<file path="config.mk">
export PLATFORM = ihp-sg13g2
export DESIGN_NAME = arinc_fifo_param
export DESIGN_NICKNAME = d
export VERILOG_FILES = /design/src/rtl/arinc_fifo_param.sv
export SDC_FILE = /design/constraint.sdc
export NUM_CORES = 1
export LEC_CHECK = 0
export BUFFER_PORTS_ARGS = -buffer_cell sg13g2_buf_2
export CAP_MARGIN = 20
export CORE_MARGIN = 22
export CORE_UTILIZATION = 55
export CTS_CLUSTER_SIZE = 4
export DETAILED_ROUTE_END_ITERATION = 10
export PLACE_DENSITY = 0.83
export SLEW_MARGIN = 40
export SYNTH_ARGS = -nofsm -noshare
export SYNTH_HDL_FRONTEND = slang
export SYNTH_SLANG_ARGS = --single-unit
export TNS_END_PERCENT = 10
</file>
<file path="constraint.sdc">
create_clock -name clk -period 3.7 [get_ports clk]
set_clock_uncertainty 0.05 [all_clocks]
set_input_delay 0.74 -clock clk [delete_from_list [all_inputs] [get_ports clk]]
set_output_delay 0.74 -clock clk [all_outputs]
set_load 0.02 [all_outputs]
</file>
<file path="src/rtl/arinc_fifo_param.sv">
// rtl/arinc_fifo_param.sv - Parametrised ARINC429 word FIFO with thresholds, sticky errors and flush
//
// Synchronous FIFO buffering ARINC429 words between the receive deserialiser and
// the host/transmit side. Optional first-word-fall-through read mode is enabled
// by defining the macro FIFO_FWFT_EN; the default build is the standard
// registered-read FIFO with one clock of read latency.
//
// Parameters:
//   DATA_W     word width in bits
//   ADDR_W     address bits, DEPTH = 2**ADDR_W
//   AF_THRESH  almost_full when count >= AF_THRESH
//   AE_THRESH  almost_empty when count <= AE_THRESH
//
// Ports:
//   clk           system clock, rising edge
//   rst           asynchronous reset, active-low
//   clr           synchronous flush, active-high, overrides wr_en/rd_en
//   din           write data
//   wr_en         write request
//   rd_en         read request (acknowledge of the presented word in FWFT mode)
//   dout          read data
//   dout_valid    standard: pulses the cycle after a read; FWFT: ~empty
//   full          count == DEPTH
//   almost_full   count >= AF_THRESH
//   empty         count == 0
//   almost_empty  count <= AE_THRESH
//   count         words stored, 0..DEPTH
//   overflow      sticky: write attempted while full
//   underflow     sticky: read attempted while empty

module arinc_fifo_param #(
    parameter int DATA_W    = 32,
    parameter int ADDR_W    = 4,
    parameter int AF_THRESH = 14,
    parameter int AE_THRESH = 2
) (
    input  logic              clk,
    input  logic              rst,
    input  logic              clr,
    input  logic [DATA_W-1:0] din,
    input  logic              wr_en,
    input  logic              rd_en,
    output logic [DATA_W-1:0] dout,
    output logic              dout_valid,
    output logic              full,
    output logic              almost_full,
    output logic              empty,
    output logic              almost_empty,
    output logic [ADDR_W:0]   count,
    output logic              overflow,
    output logic              underflow
);

    localparam int              DEPTH   = 1 << ADDR_W;
    localparam logic [ADDR_W:0] DEPTH_C = DEPTH[ADDR_W:0];
    localparam logic [ADDR_W:0] AF_C    = AF_THRESH[ADDR_W:0];
    localparam logic [ADDR_W:0] AE_C    = AE_THRESH[ADDR_W:0];
    localparam logic [ADDR_W:0] CNT_ONE = {{ADDR_W{1'b0}}, 1'b1};
    localparam logic [ADDR_W-1:0] PTR_ONE = {{(ADDR_W-1){1'b0}}, 1'b1};

    generate
        if (!(AE_THRESH < AF_THRESH && AF_THRESH <= DEPTH)) begin : g_bad_thresh
            $error("arinc_fifo_param: thresholds must satisfy AE_THRESH < AF_THRESH <= DEPTH");
        end
    endgenerate

    logic [DATA_W-1:0] mem [DEPTH];
    logic [ADDR_W-1:0] wr_ptr;
    logic [ADDR_W-1:0] rd_ptr;
    logic              wr_acc;
    logic              rd_acc;
    logic [ADDR_W:0]   count_nxt;

    // Acceptance is judged on the registered (pre-edge) flags, so a full FIFO
    // never passes a write straight through to a simultaneous read.
    always_comb begin
        wr_acc    = wr_en & ~full;
        rd_acc    = rd_en & ~empty;
        count_nxt = count;
        case ({wr_acc, rd_acc})
            2'b10:   count_nxt = count + CNT_ONE;
            2'b01:   count_nxt = count - CNT_ONE;
            default: count_nxt = count;
        endcase
    end

    always_ff @(posedge clk or negedge rst) begin
        if (!rst) begin
            wr_ptr       <= '0;
            rd_ptr       <= '0;
            count        <= '0;
            full         <= 1'b0;
            almost_full  <= 1'b0;
            empty        <= 1'b1;
            almost_empty <= 1'b1;
            overflow     <= 1'b0;
            underflow    <= 1'b0;
        end else if (clr) begin
            wr_ptr       <= '0;
            rd_ptr       <= '0;
            count        <= '0;
            full         <= 1'b0;
            almost_full  <= 1'b0;
            empty        <= 1'b1;
            almost_empty <= 1'b1;
            overflow     <= 1'b0;
            underflow    <= 1'b0;
        end else begin
            if (wr_acc) wr_ptr <= wr_ptr + PTR_ONE;
            if (rd_acc) rd_ptr <= rd_ptr + PTR_ONE;
            count        <= count_nxt;
            // Flags come from the next count so they line up with count itself.
            full         <= (count_nxt == DEPTH_C);
            almost_full  <= (count_nxt >= AF_C);
            empty        <= (count_nxt == '0);
            almost_empty <= (count_nxt <= AE_C);
            overflow     <= overflow  | (wr_en & full);
            underflow    <= underflow | (rd_en & empty);
        end
    end

    // Storage is deliberately not reset; stale words are unreachable once the
    // pointers and count are cleared.
    always_ff @(posedge clk) begin
        if (rst && !clr && wr_acc) begin
            mem[wr_ptr] <= din;
        end
    end

`ifdef FIFO_FWFT_EN
    // Head word is presented combinationally; forced to zero while empty so
    // the output never shows stale storage.
    assign dout       = empty ? '0 : mem[rd_ptr];
    assign dout_valid = ~empty;
`else
    always_ff @(posedge clk or negedge rst) begin
        if (!rst) begin
            dout       <= '0;
            dout_valid <= 1'b0;
        end else if (clr) begin
            dout       <= '0;
            dout_valid <= 1'b0;
        end else begin
            dout_valid <= rd_acc;
            if (rd_acc) dout <= mem[rd_ptr];
        end
    end
`endif

endmodule

</file>
==> impl_metrics.csv, run 1 <==
group,metric,value,unit
status,outcome,"complete, but fails checks",
status,violations,"fanout limit",
finish,synthToLayoutAreaGrowth,25.93,%
drt,vias,16709,
synthesis,synth.most_common_cell,"dfrbpq_1",
floorplanning,die_w,338.5,um
power,finalPower,0.02112,W
floorplanning,start_util,55.71,%
synthesis,syn-cell-area,0.04772,mm^2
finish,seq_area,0.02763,mm^2
synthesis,synth_area_leader_cell,"dfrbpq_1",
synthesis,synthFlopType,"dfrbpq_1",
cts,post_cts_resized,0,
global_route,grt_antenna_before_repair,0,
job,maxCapViolCount,0,
timing,setup_violations,0,
hold_path,min_path_type,"flip-flop to flip-flop",
timing,slew_headroom,64.93,%
drt,antenna_left,0,
drt,drt-initial-drc-count,1020,
drt,remaining_drc_errors,0,
placement,placed_cells,2397,
placement,dpl.hpwl,64170,um
global_route,grt_overflow,0,
timing,finalHoldViolCount,0,
cts,insertion_delay,0.40,ns
synthesis,ys_types,33,
synthesis,yosysWarnings,1,
floorplanning,nWellTaps,0,
cts,cts_sinks,564,
synthesis,yosys-top-cells-count,"dfrbpq_1, mux2_1, buf_1, mux4_1, o21ai_1",
worst_setup_path,worstSetupEndpointType,"flip-flop",
synthesis,yosysSeqAreaShare,57.91,%
global_route,grt_pass1_vias,17690,
floorplanning,pin_count,81,
finish,layout-drive-gt1-share,12.00,%
floorplanning,coreArea,0.08564,mm^2
drt,dr.pass1.iters,4,
floorplanning,die_h,338.5,um
cts,clk_pin_slew,0.02,ns
finish,nets,2626,
finish,multiInputGateArea,0.01704,mm^2
hold_path,hold_start,"overflow",
timing,rsz0062_at_grt,"false",
placement,io_buffers,80,
worst_setup_path,startpoint_type,"input pin",
cts,cts_root_buffer,"buf_16",
global_route,grt_max_degree,17,
worst_setup_path,timing.critical_path.from,"rst",
global_route,grt_usage,10.93,%
timing,fin_crit_sh,63.83,%
power,ir_drop,9.296,mV
worst_setup_path,path_class,"input pin to flip-flop",
worst_setup_path,reg2reg_from,"rd_ptr[2]",
timing,drv_fanout,1,
power,p_per_area,351.5,mW/mm^2
timing,slew_violations,0,
cts,tritoncts,"built",
cts,cts.hold.buffers_added,0,
cts,cts_made_buffers,190,
placement,gp_congestion,0.4864,
synthesis,synthTopCellsByArea,"dfrbpq_1, mux2_1, mux4_1",
timing,fmax,0.4234,GHz
synthesis,yosysTopAreaCellShare,57.91,%
finish,final_cells,2600,
synthesis,ys_ff_latch,564,
cts,cts_max_level,5,
drt,post_drt_wl_per_cell,37.44,um
global_route,grt_pass1_wl,144500,um
finish,n_fill_cell,3121,
drt,wirelength,97360,um
cts,postCtsSetupRepairBufs,0,
floorplanning,row_count,77,
power,cellLeakagePower,2193,nW
synthesis,syn_avg_cell_area,26.70,um^2
synthesis,synthesis.instances,1787,
drt,via_per_inst,6.427,
timing,min_period,2.362,ns
worst_setup_path,crit_fanout,8,
finish,n_antenna_cell,0,
floorplanning,die_area,0.1146,mm^2
timing,finalSetupTns,0,ns
worst_setup_path,required,3.92,ns
cts,clockBufferDepth,4,
worst_setup_path,cp.arrival,2.58,ns
timing,worst_pin_slew,0.8793,ns
critical path: stages:
cell,delay (ns)
buf_2,0.10
inv_1,0.05
nor4_2,0.27
nand4_1,0.81
buf_1,0.39
mux2_1,0.20
cell usage in the layout (no fill, tap or decap), types with 19 or more instances in the layout:
master and n:
buf_1 216, nand2b_1 59, a21oi_1 24, tiehi 512, mux2_1 534, buf_2 95, buf_16 203, a22oi_1 59
nand2_1 19, nand3_1 32, mux4_1 102, dfrbpq_1 564, o21ai_1 78, nor2_1 21
area by class of cell:
cell class                      instances  share of cell area [%]
Clock buffer                          203                   15.32
Sequential cell                       564                   45.98
Inverter                               12                  0.1117
Multi-Input combinational cell        998                   28.35
Tie cell                              512                   6.184
Timing Repair Buffer                  311                   4.043
power breakdown:
group	internal (W)	switching, W
clock	0.00795	0.00273
sequential	0.00898	0.000229
combinational	0.000618	0.000608
state kept, by name (all words and copies together) (netlist names):
register      count
almost_empty      1
almost_full       1
count             5
dout             32
dout_valid        1
empty             1
full              1
mem             512
overflow          1
rd_ptr            4
underflow         1
wr_ptr            4
kinds of logic after synthesis:
| kind of cell | share of synthesized area (%) |
|---|---|
| mux | 28.45 |
| other cells | 0.01521 |
| xor+xnor | 0.3651 |
| compound gates | 3.311 |
| simple gates | 3.571 |
| buf+inv | 6.377 |
| flops | 57.91 |
through the flow:
step	instance area, um^2	setup slack (ns)	utilization (%)	hold slack [ns]
2_1_floorplan	51420	1.855	-	0.2467
3_3_place_gp	50880	0.9383	59.41	0.2215
3_5_place_dp	50880	0.8838	59.41	0.2362
4_1_cts	60090	1.378	70.16	0.2426
5_1_grt	60090	1.230	70.16	0.2721
6_report	60090	1.338	70.16	0.2448
path summary, 6_finish.rpt:
check | slack, ns | cells after the start | to
setup reg to reg | 1.56 | 7 | dout[4]
setup / recovery | 1.34 | 6 | mem[1][7]
min in group asynchronous | 0.52 | 1 | count[2]
hold reg to reg | 0.24 | 2 | overflow
hold / removal | 0.24 | 2 | overflow
max in group asynchronous | 2.04 | 4 | dout[25]
per-layer routing:
metal   part of all wire, %  routed length (um)  global-route usage [%]
Metal5                0.037                  36                       0
Metal4                  3.4                3293                  0.4040
Metal3                   42               41020                   16.62
Metal2                   54               53000                   27.89
Note: power is estimated with default switching activity, not from simulation.
==> run 2: changes to the inputs <==
- clock period: 3.7 -> 2.4 ns (I/O delays scaled with it)
==> run 2 against run 1 <==
  * The run still ends with fanout limit unresolved
  * Sequential power increased by 54%
  * Flip-flop and latch count stayed put
  * Critical endpoint is now mem[2][29]
  * Clock-buffer cell count stayed put
  * Critical path depth is 1 lower
==> impl_metrics.csv, run 2 (synthesis gave the netlist of run 1 again) <==
group,metric,value,unit
finish,fin_util,70.55,%
global_route,grt_max_degree,17,
timing,fin_ws,0.5055,ns
power,finalPower,0.03258,W
timing,finalSetupTns,0,ns
timing,min_period,1.895,ns
placement,io_buffers,80,
global_route,grt_antenna_before_repair,0,
worst_setup_path,r2r_cells,5,
floorplanning,start_util,55.71,%
cts,cts_sinks,564,
worst_setup_path,cp-endpoint,"mem[2][29]",
floorplanning,die_w,338.5,um
drt,via_per_inst,6.595,
global_route,busiest_layer,"Metal2",
drt,antenna_left,0,
worst_setup_path,worstSetupEndpointType,"flip-flop",
finish,largest_reg_flops,512,
finish,final_common_cell,"dfrbpq_1",
cts,clockBufferDepth,4,
finish,synthToLayoutAreaGrowth,26.63,%
power,p_per_area,539.3,mW/mm^2
worst_setup_path,reg2reg_slack,0.51,ns
finish,layout-drive-gt1-share,13.31,%
cts,cts_max_level,5,
power,ir_drop,18.42,mV
timing,drv_fanout,1,
status,outcome,"complete, but fails checks",
drt,dr.pass1.iters,5,
worst_setup_path,reg2reg_from,"full",
power,cellLeakagePower,2181,nW
cts,post_cts_resized,0,
finish,n_antenna_cell,0,
worst_setup_path,crit_fanout,7,
floorplanning,die_h,338.5,um
status,violations,"fanout limit",
timing,fmax,0.5278,GHz
global_route,grt_usage,11.32,%
global_route,grt_pass1_wl,149000,um
drt,wirelength,101000,um
timing,setup_violations,0,
finish,reg.largest.list,"mem (512), dout (32), count (5)",
global_route,use_metal3,16.65,%
worst_setup_path,regToRegEndpoint,"mem[2][29]",
job,maxCapViolCount,0,
worst_setup_path,required,2.62,ns
finish,nets,2648,
timing,whs,0.2321,ns
timing,worst_pin_slew,0.4966,ns
floorplanning,nWellTaps,0,
finish,regMostFlops,"mem",
cts,postCtsSetupRepairBufs,0,
timing,fin_crit_sh,78.94,%
floorplanning,die_area,0.1146,mm^2
timing,slew_violations,0,
floorplanning,coreArea,0.08564,mm^2
global_route,grt_use_metal4,0.7603,%
global_route,grt_overflow,0,
drt,drt-initial-drc-count,1120,
worst_setup_path,timing.critical_path.from,"full",
global_route,use_metal2,29.24,%
cts,cts.hold.buffers_added,0,
drt,post_drt_wl_per_cell,38.51,um
placement,place_ws,0.2257,ns
worst_setup_path,path_class,"flip-flop to flip-flop",
timing,rsz0062_at_grt,"false",
global_route,grt_pass1_vias,17881,
cts,insertion_delay,0.40,ns
cts,tritoncts,"built",
floorplanning,pin_count,81,
hold_path,min_path_type,"input pin to flip-flop",
cts,clk_pin_slew,0.02,ns
finish,n_fill_cell,3089,
floorplanning,row_count,77,
placement,gp_congestion,0.4871,
worst_setup_path,cp.arrival,2.12,ns
cts,cts_root_buffer,"buf_16",
finish,final_cell_mix,"dfrbpq_1, mux2_1, tiehi",
timing,finalHoldViolCount,0,
timing,slew_headroom,80.20,%
cts,cts_made_buffers,190,
placement,dpl.hpwl,65270,um
drt,vias,17293,
worst_setup_path,startpoint_type,"flip-flop",
drt,remaining_drc_errors,0,
[run 2: worst min-delay path by stage]
| stage | start | endpoint | slack, ns | cells after the start |
|---|---|---|---|---|
| 2_1_floorplan | mem[13][13] | mem[13][13] | 0.25 | 1 |
| 6_report | wr_en | overflow | 0.23 | 3 |
| 3_5_place_dp | underflow | underflow | 0.23 | 2 |
| 4_1_cts | wr_en | overflow | 0.15 | 3 |
| 3_3_place_gp | underflow | underflow | 0.22 | 2 |
| 5_1_grt | rst | empty | 0.17 | 1 |
[run 2: area by class of cell]
cell class                      count  area [um^2]  share of cell area (%)
Sequential cell                   564        27630                   45.73
Multi-Input combinational cell    998        17040                   28.19
Clock buffer                      203         9208                   15.24
Tie cell                          512         3716                   6.150
Timing Repair Buffer              333         2765                   4.576
Inverter                           12        67.13                  0.1111
[run 2: critical path, stage by stage (launching register included)]
cell and delay [ns]:
dfrbpq_1 0.21, nor4_2 0.30, nand3_1 0.30, nand2b_1 0.45, buf_2 0.28, mux2_1 0.17
[run 2: through the flow]
stage | instance area (um^2) | std cells
5_1_grt | 60420 | 2622
3_5_place_dp | 51210 | 2419
4_1_cts | 60420 | 2622
2_1_floorplan | 51420 | 2298
3_3_place_gp | 51210 | 2419
6_report | 60420 | 2622
[run 2: power by group]
group / internal (W) / switching (W) / total (W)
clock: 0.0123 / 0.00421 / 0.0165
combinational: 0.000960 / 0.000958 / 0.00192
sequential: 0.0138 / 0.000355 / 0.0142
[run 2: layer usage]
metal	vias to the layer above	wire length [um]
Metal1	8200	-
Metal2	8449	55180
Metal3	642	40870
Metal4	2	4903
Metal5	-	12
